--- src/rtl/alu_uart_frontend_pkg.sv ---
// Shared definitions for the ALU byte-stream front end: FSM state encoding
// and the ALU opcode constants used by both this block and the ALU.
package alu_uart_frontend_pkg;

   localparam int NB_STATE = 3;

   localparam logic [NB_STATE-1:0] ST_WAIT_A    = 3'd0;
   localparam logic [NB_STATE-1:0] ST_WAIT_B    = 3'd1;
   localparam logic [NB_STATE-1:0] ST_WAIT_OP   = 3'd2;
   localparam logic [NB_STATE-1:0] ST_EXEC      = 3'd3;
   localparam logic [NB_STATE-1:0] ST_SEND      = 3'd4;
   localparam logic [NB_STATE-1:0] ST_WAIT_DONE = 3'd5;

   typedef enum logic [NB_STATE-1:0] {
      WAIT_A    = ST_WAIT_A,
      WAIT_B    = ST_WAIT_B,
      WAIT_OP   = ST_WAIT_OP,
      EXEC      = ST_EXEC,
      SEND      = ST_SEND,
      WAIT_DONE = ST_WAIT_DONE
   } state_t;

   localparam int NB_OPCODE = 6;

   localparam logic [NB_OPCODE-1:0] OP_ADD = 6'b100000;
   localparam logic [NB_OPCODE-1:0] OP_SUB = 6'b100010;
   localparam logic [NB_OPCODE-1:0] OP_AND = 6'b100100;
   localparam logic [NB_OPCODE-1:0] OP_OR  = 6'b100101;

   // States in which a received byte has nowhere to go and must be dropped.
   function automatic logic is_busy(input state_t s);
      return (s == EXEC) || (s == SEND) || (s == WAIT_DONE);
   endfunction

endpackage

--- src/rtl/alu_uart_frontend.sv ---
// Collects operand A, operand B and opcode bytes from the UART receiver,
// holds them on the ALU inputs, then hands the ALU result to the transmitter.
//
// state     | meaning
// ----------+-----------------------------------------------------------
// WAIT_A    | idle, next received byte is operand A
// WAIT_B    | next received byte is operand B
// WAIT_OP   | next received byte carries the opcode in its low bits
// EXEC      | ALU inputs stable, capture ALU result
// SEND      | pulse o_tx_start for one cycle
// WAIT_DONE | transmitter busy, wait for i_tx_done
module alu_uart_frontend
   import alu_uart_frontend_pkg::*;
#(
   parameter int NB_DATA = 8,
   parameter int NB_OP   = 6
) (
   input  logic                      i_clk,
   input  logic                      i_reset,
   input  logic [NB_DATA-1:0]        i_rx_data,
   input  logic                      i_rx_valid,
   output logic signed [NB_DATA-1:0] o_data_a,
   output logic signed [NB_DATA-1:0] o_data_b,
   output logic [NB_OP-1:0]          o_operation_code,
   input  logic signed [NB_DATA-1:0] i_alu_result,
   output logic [NB_DATA-1:0]        o_tx_data,
   output logic                      o_tx_start,
   input  logic                      i_tx_done,
   output logic                      o_rx_drop
);

   state_t state;
   state_t state_next;

   logic signed [NB_DATA-1:0] data_a_q;
   logic signed [NB_DATA-1:0] data_b_q;
   logic [NB_OP-1:0]          opcode_q;
   logic [NB_DATA-1:0]        result_q;
   logic                      rx_drop_q;

   logic ld_a;
   logic ld_b;
   logic ld_op;
   logic ld_res;
   logic tx_start;
   logic drop_next;

   always_ff @(posedge i_clk) begin
      if (i_reset) begin
         state     <= WAIT_A;
         data_a_q  <= '0;
         data_b_q  <= '0;
         opcode_q  <= '0;
         result_q  <= '0;
         rx_drop_q <= 1'b0;
      end else begin
         state     <= state_next;
         rx_drop_q <= drop_next;
         if (ld_a) begin
            data_a_q <= i_rx_data;
         end
         if (ld_b) begin
            data_b_q <= i_rx_data;
         end
         if (ld_op) begin
            opcode_q <= i_rx_data[NB_OP-1:0];
         end
         if (ld_res) begin
            result_q <= i_alu_result;
         end
      end
   end

   always_comb begin
      state_next = state;
      ld_a       = 1'b0;
      ld_b       = 1'b0;
      ld_op      = 1'b0;
      ld_res     = 1'b0;
      tx_start   = 1'b0;
      drop_next  = i_rx_valid && is_busy(state);

      case (state)
         WAIT_A: begin
            if (i_rx_valid) begin
               ld_a       = 1'b1;
               state_next = WAIT_B;
            end
         end
         WAIT_B: begin
            if (i_rx_valid) begin
               ld_b       = 1'b1;
               state_next = WAIT_OP;
            end
         end
         WAIT_OP: begin
            if (i_rx_valid) begin
               ld_op      = 1'b1;
               state_next = EXEC;
            end
         end
         EXEC: begin
            ld_res     = 1'b1;
            state_next = SEND;
         end
         SEND: begin
            // i_tx_done here belongs to no transmission of ours; ignore it.
            tx_start   = 1'b1;
            state_next = WAIT_DONE;
         end
         WAIT_DONE: begin
            if (i_tx_done) begin
               state_next = WAIT_A;
            end
         end
         default: begin
            state_next = WAIT_A;
         end
      endcase
   end

   assign o_data_a         = data_a_q;
   assign o_data_b         = data_b_q;
   assign o_operation_code = opcode_q;
   assign o_tx_data        = result_q;
   assign o_tx_start       = tx_start;
   assign o_rx_drop        = rx_drop_q;

endmodule

--- config.mk ---
export PLATFORM = asap7
export DESIGN_NAME = alu_uart_frontend
export DESIGN_NICKNAME = d
export VERILOG_FILES = /design/src/rtl/alu_uart_frontend_pkg.sv /design/src/rtl/alu_uart_frontend.sv
export SDC_FILE = /design/constraint.sdc
export NUM_CORES = 1
export LEC_CHECK = 0
export ABC_CLOCK_PERIOD_IN_PS = 285
export BUFFER_PORTS_ARGS = -buffer_cell BUFx3_ASAP7_75t_R
export CAP_MARGIN = 20
export CORE_MARGIN = 1.5
export CORE_UTILIZATION = 50
export CORNER = TC
export DETAILED_ROUTE_END_ITERATION = 10
export PLACE_DENSITY = 0.89
export RECOVER_POWER = 50
export SETUP_SLACK_MARGIN = 10.0
export SYNTH_ARGS = -nofsm -noshare
export SYNTH_HDL_FRONTEND = slang
export SYNTH_SLANG_ARGS = --single-unit
--- constraint.sdc ---
# times in ps, capacitances in fF
create_clock -name i_clk -period 285 [get_ports i_clk]
set_clock_uncertainty 10 [all_clocks]
set_input_delay 57 -clock i_clk [delete_from_list [all_inputs] [get_ports i_clk]]
set_output_delay 57 -clock i_clk [all_outputs]
set_load 3 [all_outputs]
==> run_results.csv, run 1 <==
group,metric,value,unit
floorplan,initial_core_util,52.6,%
yosys,synthCells,162,
floorplan,num_io_pins,52,
floorplan,chipHeight,9.51,µm
yosys,synth_xor_xnor_area_share,0,%
sta,fin_crit,268,ps
global_route,grt_max_degree,25,
yosys,ys_ff_latch,34,
sta,rsz0062_at_grt,"false",
sta,slew_violations,0,
clocking,clock-root-buffer,"BUFx2",
drt,wl_per_cell,1.76,µm
critical_path,criticalPathCategory,"flip-flop to output pin",
pwr,p_clk_share,29.7,%
pwr,switching_share,26.4,%
placed_design,portBuffers,51,
clocking,holdBufCountCts,0,
sta,finalSetupTns,0,ps
critical_path,cp.required,218,ps
critical_path,r2r-end,"o_data_b[4]",
yosys,ys_warn_count,1,
cells_and_area,layout_common_cells,"36 x INVx1, 33 x OA211x2, 33 x DFFHQNx1",
sta,final_hold_viol_count,0,
yosys,synth_adder_area_share,0,%
clocking,clk_pin_slew,31,ps
yosys,syn_area_per_cell,0.131,µm²
floorplan,core_area,40.2,µm²
critical_path,cp-start-kind,"flip-flop",
cells_and_area,num_antenna_cells,0,
drt,first_pass_iters,4,
critical_path,crit_end,"o_tx_start",
cells_and_area,final_nets,233,
pwr,pwr-share-seq,51.6,%
cells_and_area,drive_above_1_share,49.5,%
critical_path,crit_fanout,15,
critical_path,r2r_start,"state[1]",
cells_and_area,final_util,66.6,%
pwr,combinationalPowerShare,18.8,%
placed_design,hpwl,336,µm
hold_path,hold_class,"primary input to flip-flop",
drt,drt-vias-per-instance,6.40,
pwr,switching_power,0.0791,mW
clocking,cts_sinks,34,
sta,final.period_utilization,94.2,%
global_route,grt_pass1_vias,1568,
critical_path,cp-startpoint,"state[2]",
cells_and_area,layout_commonest_cell,"INVx1",
critical_path,r2r_setup_slack,34,ps
yosys,synth_area,21.2,µm²
yosys,yosysSeqAreaShare,46.8,%
sta,worst_slew_pin_slew,115,ps
flow_run,maxCapViolCount,0,
critical_path,r2r.worst_path.cells,4,
floorplan,die-area,90.4,µm²
floorplan,rows,23,
clocking,cts_buffers,5,
drt,drc,0,
drt,routed_wl,458,µm
clocking,cts_max_path_buffers,2,
drt,drt_iter0_drc,56,
floorplan,dieWidth,9.51,µm
global_route,grt_pass1_wl,739,µm
clocking,h-tree-depth,2,
clocking,clk_latency,51,ps
global_route,grt-ovfl-total,0,
critical_path,end_kind,"output pin",
sta,timing.fmax,3.72,GHz
clocking,cts_tree,"built",
yosys,synth_nets,182,
sta,setup_viol,0,
pwr,leakage,25.7,nW
drt,ant_nets,0,
yosys,synth_compound_area_share,19.7,%
pwr,ir_worst_vdd,3.48,mV
placed_design,finalWeightedCongestion,0.487,
cells_and_area,syn2layout_area_growth,26.6,%
sta,slew_headroom,63.9,%
yosys,synth_comb_area_leader,"simple AND/OR/NAND/NOR gates",
critical_path,critPathArrivalTime,201,ps
pwr,p_int,0.220,mW
drt,vias,1664,
pwr,power_density,11200,nW/µm²
global_route,track_usage,6.49,%
yosys,synth_cell_types,17,
yosys,synthSimpleGateAreaFrac,20.0,%
run_status,status,"finished, final reports clean",
worst max-delay path, stage by stage (launching register included):
cell and delay (ps):
DFFHQNx2 73, INVx4 22, AND3x1 31, BUFx3 22
worst min-delay path by stage:
stage | end | slack (ps) | from | cells past startpoint
2_1_floorplan | o_operation_code[0] | 77 | o_operation_code[0] | 2
3_3_place_gp | o_tx_data[4] | 66 | o_tx_data[4] | 2
3_5_place_dp | o_tx_data[2] | 66 | o_tx_data[2] | 2
4_1_cts | o_rx_drop | 33 | i_rx_valid | 2
5_1_grt | o_rx_drop | 30 | i_rx_valid | 2
6_report | o_rx_drop | 33 | i_rx_valid | 2
Yosys cell counts:
cell type   n  area share (%)
OA21x2      1            0.48
NAND2x2     1            0.69
BUFx2      10             3.4
AND4x1      3             1.4
DFFHQNx1   34              47
AND3x1      3             1.2
BUFx3       2            0.83
OR4x1      30              14
OA31x2      1             1.0
NAND2x1     1            0.41
BUFx6f      2             1.4
INVx1      36             7.4
AND4x2      1            0.55
NOR2x1      1            0.41
AND2x2      2            0.83
OA211x2    33              18
INVx3       1            0.34
power groups by stage:
stage	combinational (mW)	sequential [mW]	clock, mW
6_report	0.0562	0.154	0.0888
2_1_floorplan	0.0388	0.161	0
3_3_place_gp	0.0579	0.160	0
3_5_place_dp	0.0580	0.160	0
5_1_grt	0.0589	0.155	0.0941
4_1_cts	0.0586	0.154	0.0891
cells by family after synthesis:
group	Yosys count
compound gates	35
buf+inv	51
simple gates	42
flops	34
layout make-up:
cell class	instances	area, µm²
fillers	213	13.4
repair buffers	58	4.75
flip-flops and latches	34	9.93
well taps	46	1.34
clock buffers	8	0.758
multi-input cells	77	8.35
inverters	37	1.66
stage by stage:
stage          setup WS (ps)  total power [mW]  hold slack [ps]  area, µm²  cells
3_5_place_dp            46.2             0.218             65.9       26.2    250
5_1_grt                 9.37             0.308             29.6       26.8    260
2_1_floorplan           56.9             0.199             77.2       21.2    162
4_1_cts                 10.4             0.302             32.7       27.1    259
3_3_place_gp            48.8             0.218             65.6       26.2    250
6_report                16.5             0.299             33.2       26.8    260
state kept, by name (all words and copies together) (netlist names):
name and count:
o_tx_data 8, o_operation_code 6, o_data_b 8, state 3, o_data_a 8, o_rx_drop 1
metal layers:
metal	wire [µm]	GRT usage, %	vias to the layer above
M1	-	-	676
M2	157	13.5	826
M3	216	11.9	118
M4	42	2.60	44
M5	41	4.07	0
M6	0	0	0
M7	0	0	-
timing repair:
item | in CTS | in global routing
gates resized for setup | 2 | 3
gates cloned | 0 | 1
setup buffers | 1 | 0
endpoints found under the setup margin | 1 | 1
Note: power is estimated with default switching activity, not from simulation.
==> run 2: changes to the inputs <==
Settings changed: CELL_PAD_IN_SITES_DETAIL_PLACEMENT from default to 0, CELL_PAD_IN_SITES_GLOBAL_PLACEMENT from default to 2, CORE_UTILIZATION 50 to 32, PLACE_DENSITY 0.89 to 0.9.
==> run_results.csv, run 2 (synthesis gave the netlist of run 1 again) <==
group,metric,value,unit
floorplan,rows,29,
critical_path,cp_top_family,"flip-flops",
sta,finalSetupTns,0,ps
drt,ant_nets,0,
sta,fin_crit,266,ps
drt,routed_wl,482,µm
critical_path,critical_path_cell_count,3,
drt,wl_per_cell,1.78,µm
critical_path,end_kind,"output pin",
clocking,cts_sinks,34,
critical_path,cp-start-kind,"flip-flop",
hold_path,hold_class,"primary input to flip-flop",
floorplan,initial_core_util,33.4,%
pwr,power,0.299,mW
critical_path,path_buf_inv,2,
cells_and_area,num_antenna_cells,0,
clocking,cts_buffers,5,
hold_path,hold_path_depth,2,
sta,rsz0062_at_grt,"false",
sta,timing.fmax,3.76,GHz
pwr,switching_power,0.0793,mW
critical_path,r2r_setup_slack,32,ps
global_route,grt_pass1_vias,1598,
drt,vias,1661,
clocking,clock-root-buffer,"BUFx2",
placed_design,hpwl,346,µm
floorplan,dieWidth,11.1,µm
pwr,power_density,11100,nW/µm²
critical_path,r2r.worst_path.cells,4,
cells_and_area,n_fill_cell,345,
pwr,p_clk_share,29.7,%
hold_path,holdPathEnd,"o_rx_drop",
critical_path,worstPathCellList,"BUFx6f -> AND3x1 -> BUFx3",
pwr,leakage,25.4,nW
critical_path,criticalPathCategory,"flip-flop to output pin",
clocking,cts_max_path_buffers,2,
floorplan,die-area,124,µm²
cells_and_area,instances_no_fill,271,
sta,setup_viol,0,
floorplan,chipHeight,11.1,µm
critical_path,r2r-end,"o_data_a[4]",
run_status,status,"finished, final reports clean",
sta,slew_headroom,62.7,%
floorplan,num_io_pins,52,
placed_design,portBuffers,51,
placed_design,pre_cts_ws,45.6,ps
pwr,switching_share,26.5,%
sta,final_hold_viol_count,0,
hold_path,hold_start,"i_rx_valid",
cells_and_area,final_nets,232,
global_route,grt_pass1_wl,759,µm
drt,drt-vias-per-instance,6.13,
critical_path,crit_fanout,24,
drt,first_pass_iters,4,
global_route,grt_max_degree,35,
global_route,track_usage,4.77,%
critical_path,slowest_stage,"DFFHQNx1",
clocking,clk_latency,51,ps
critical_path,critPathMaxStageDelay,62,ps
cells_and_area,syn2layout_area_growth,27.8,%
pwr,p_int,0.220,mW
clocking,h-tree-depth,2,
cells_and_area,regArea,9.94,µm²
cells_and_area,multi_input_area,8.35,µm²
floorplan,core_area,63.4,µm²
sta,slew_violations,0,
global_route,grt-ovfl-total,0,
drt,drt_iter0_drc,65,
sta,setup_ws,19.3,ps
sta,worst_slew_pin_slew,119,ps
critical_path,r2r_start,"state[1]",
pwr,ir_worst_vdd,2.27,mV
cells_and_area,layout_common_cells,"37 x BUFx2, 36 x INVx1, 33 x OA211x2",
critical_path,critPathArrivalTime,199,ps
critical_path,cp.required,218,ps
placed_design,placed_cells,261,
cells_and_area,layout_commonest_cell,"BUFx2",
sta,final.period_utilization,93.2,%
clocking,cts_tree,"built",
placed_design,finalWeightedCongestion,0.501,
drt,drc,0,
pwr,pwr-share-seq,51.5,%
pwr,combinationalPowerShare,18.8,%
flow_run,maxCapViolCount,0,
cells_and_area,drive_above_1_share,49.8,%
clocking,clk_pin_slew,30,ps
[run 2: layout make-up]
cell class / instances / area share [%]
Sequential cell: 34 / 36.8
Multi-Input combinational cell: 77 / 30.9
Timing Repair Buffer: 57 / 17.2
Tap cell: 58 / 6.25
Inverter: 37 / 6.09
Clock buffer: 8 / 2.80
[run 2: worst max-delay path by stage]
stage	startpoint	slack [ps]	endpoint
3_3_place_gp	state[1]	46	o_tx_start
3_5_place_dp	state[2]	46	o_operation_code[0]
5_1_grt	state[0]	12	o_tx_start
6_report	state[0]	19	o_tx_start
2_1_floorplan	state[2]	57	o_tx_start
4_1_cts	state[0]	13	o_tx_start
[run 2: power by group through the flow]
stage	clock (mW)	sequential (mW)	combinational, mW
3_3_place_gp	0	0.161	0.0583
2_1_floorplan	0	0.161	0.0388
5_1_grt	0.0947	0.154	0.0593
4_1_cts	0.0903	0.154	0.0597
6_report	0.0888	0.154	0.0564
3_5_place_dp	0	0.161	0.0581
[run 2: routing by layer]
layer | wire, µm | global-route usage, % | up-vias
M7 | 0 | 0 | -
M3 | 209 | 8.30 | 104
M4 | 49 | 2.21 | 38
M2 | 191 | 10.5 | 845
M1 | - | - | 674
M6 | 0 | 0 | 0
M5 | 32 | 2.52 | 0
[run 2: what timing repair did]
action	in CTS	in global routing
endpoints found under the hold margin	0	0
resized for setup	3	2
setup endpoints to repair	1	1
setup buffers	2	0
hold buffers	0	0
pin swaps	0	0
[run 2: worst reg2reg max path, delay by kind of cell (launching register included)]
kind	cells	stage delay [ps]
simple gates	2	101
flops	1	68
buf+inv	1	36
compound gates	1	26
[run 2: stage by stage]
stage	hold WS [ps]	utilization, %	instance area (µm²)
after floorplan	77.2	-	21.2
after CTS	32.7	43.4	27.5
final	33.8	42.6	27.0
after global routing	29.1	42.6	27.0
after detailed placement	65.9	41.8	26.5
after global placement	65.8	41.8	26.5
==> run 3: changes to the inputs <==
Settings changed: RECOVER_POWER 50 to default.
==> run_results.csv, run 3 (synthesis gave the netlist of run 1 again) <==
group,metric,value,unit
run_status,status,"finished, final reports clean",
floorplan,num_io_pins,52,
critical_path,cp-start-kind,"flip-flop",
cells_and_area,instances_no_fill,271,
drt,drc,0,
placed_design,placed_cells,261,
placed_design,hpwl,346,µm
sta,whs,34.8,ps
sta,setup_viol,0,
sta,setup_ws,19.3,ps
cells_and_area,drive_above_1_share,50.2,%
flow_run,maxCapViolCount,0,
drt,wl_per_cell,1.77,µm
clocking,cts_sinks,34,
pwr,pwr-share-seq,50.9,%
sta,slew_violations,0,
floorplan,initial_core_util,33.4,%
placed_design,portBuffers,51,
cells_and_area,final_cell_area,27.6,µm²
critical_path,critPathMaxStageDelay,62,ps
pwr,switching_share,26.4,%
pwr,power,0.302,mW
critical_path,worstPathCellList,"BUFx6f -> AND3x1 -> BUFx3",
cells_and_area,final_util,43.4,%
clocking,h-tree-depth,2,
critical_path,cp.required,218,ps
clocking,clock-root-buffer,"BUFx2",
placed_design,pre_cts_ws,45.6,ps
cells_and_area,num_antenna_cells,0,
pwr,combinationalPowerShare,19.7,%
global_route,grt-ovfl-total,0,
global_route,track_usage,4.77,%
pwr,p_clk_share,29.4,%
clocking,holdBufCountCts,0,
clocking,clk_latency,51,ps
global_route,grt_max_degree,35,
critical_path,end_kind,"output pin",
placed_design,placed_area,26.5,µm²
global_route,grt_pass1_vias,1598,
sta,fin_crit,266,ps
pwr,power_density,11000,nW/µm²
drt,drt_iter0_drc,62,
sta,final.period_utilization,93.2,%
floorplan,dieWidth,11.1,µm
cells_and_area,n_fill_cell,333,
sta,worst_slew_pin_slew,73.5,ps
drt,vias,1648,
clocking,cts_buffers,5,
critical_path,critPathArrivalTime,199,ps
critical_path,criticalPathCategory,"flip-flop to output pin",
floorplan,chipHeight,11.1,µm
clocking,clk_pin_slew,31,ps
drt,first_pass_iters,4,
cells_and_area,final_nets,232,
drt,drt-vias-per-instance,6.08,
drt,ant_nets,0,
cells_and_area,layout_common_cells,"55 x BUFx3, 36 x INVx1, 33 x OA211x2",
cells_and_area,layout_commonest_cell,"BUFx3",
hold_path,hold_class,"primary input to flip-flop",
floorplan,core_area,63.4,µm²
sta,rsz0062_at_grt,"false",
clocking,cts_max_path_buffers,2,
floorplan,die-area,124,µm²
critical_path,slowest_stage,"DFFHQNx1",
clocking,cts_tree,"built",
floorplan,rows,29,
sta,final_hold_viol_count,0,
pwr,p_int,0.223,mW
sta,slew_headroom,77.0,%
global_route,grt_pass1_wl,759,µm
sta,finalSetupTns,0,ps
drt,routed_wl,481,µm
pwr,switching_power,0.0798,mW
critical_path,crit_fanout,24,
sta,timing.fmax,3.76,GHz
pwr,leakage,27.2,nW
cells_and_area,syn2layout_area_growth,30.2,%
pwr,ir_worst_vdd,2.28,mV
placed_design,finalWeightedCongestion,0.501,
[run 3: power by group through the flow]
stage / clock (mW) / sequential (mW) / combinational [mW]
2_1_floorplan: 0 / 0.161 / 0.0388
3_3_place_gp: 0 / 0.161 / 0.0583
3_5_place_dp: 0 / 0.161 / 0.0581
4_1_cts: 0.0903 / 0.154 / 0.0597
5_1_grt: 0.0947 / 0.154 / 0.0624
6_report: 0.0889 / 0.154 / 0.0595
[run 3: routing by layer]
layer  global-route usage, %  up-vias  routed length [µm]
M6                         0        0                   0
M7                         0        -                   0
M2                      10.5      833                 193
M3                      8.30      103                 209
M1                         -      674                   -
M5                      2.52        0                  31
M4                      2.21       38                  47
[run 3: final timing paths]
check	startpoint	endpoint	slack [ps]	cells past startpoint
worst max-delay path	state[0]	o_tx_start	19	3
worst min-delay path	i_rx_valid	o_rx_drop	35	2
worst max register to register	state[1]	o_tx_data[6]	51	4
worst min register to register	o_data_a[7]	o_data_a[7]	65	2
[run 3: worst max-delay path: cells and delay by family, from the launching register on]
kind	cells	cell delay [ps]
and+or+nand+nor	1	30
DFF	1	62
buffers and inverters	2	52
[run 3: layout make-up]
cell class	instances	area, µm²	area share [%]
flip-flops and latches	34	9.94	36.1
multi-input cells	77	8.41	30.5
repair buffers	57	5.10	18.5
well taps	58	1.69	6.14
inverters	37	1.65	5.98
clock buffers	8	0.758	2.75
[run 3: repair_timing]
| item | in CTS | in global routing |
|---|---|---|
| endpoints found under the setup margin | 1 | 1 |
| hold endpoints to repair | 0 | 0 |
| setup buffers | 2 | 0 |
| gates resized for setup | 3 | 2 |
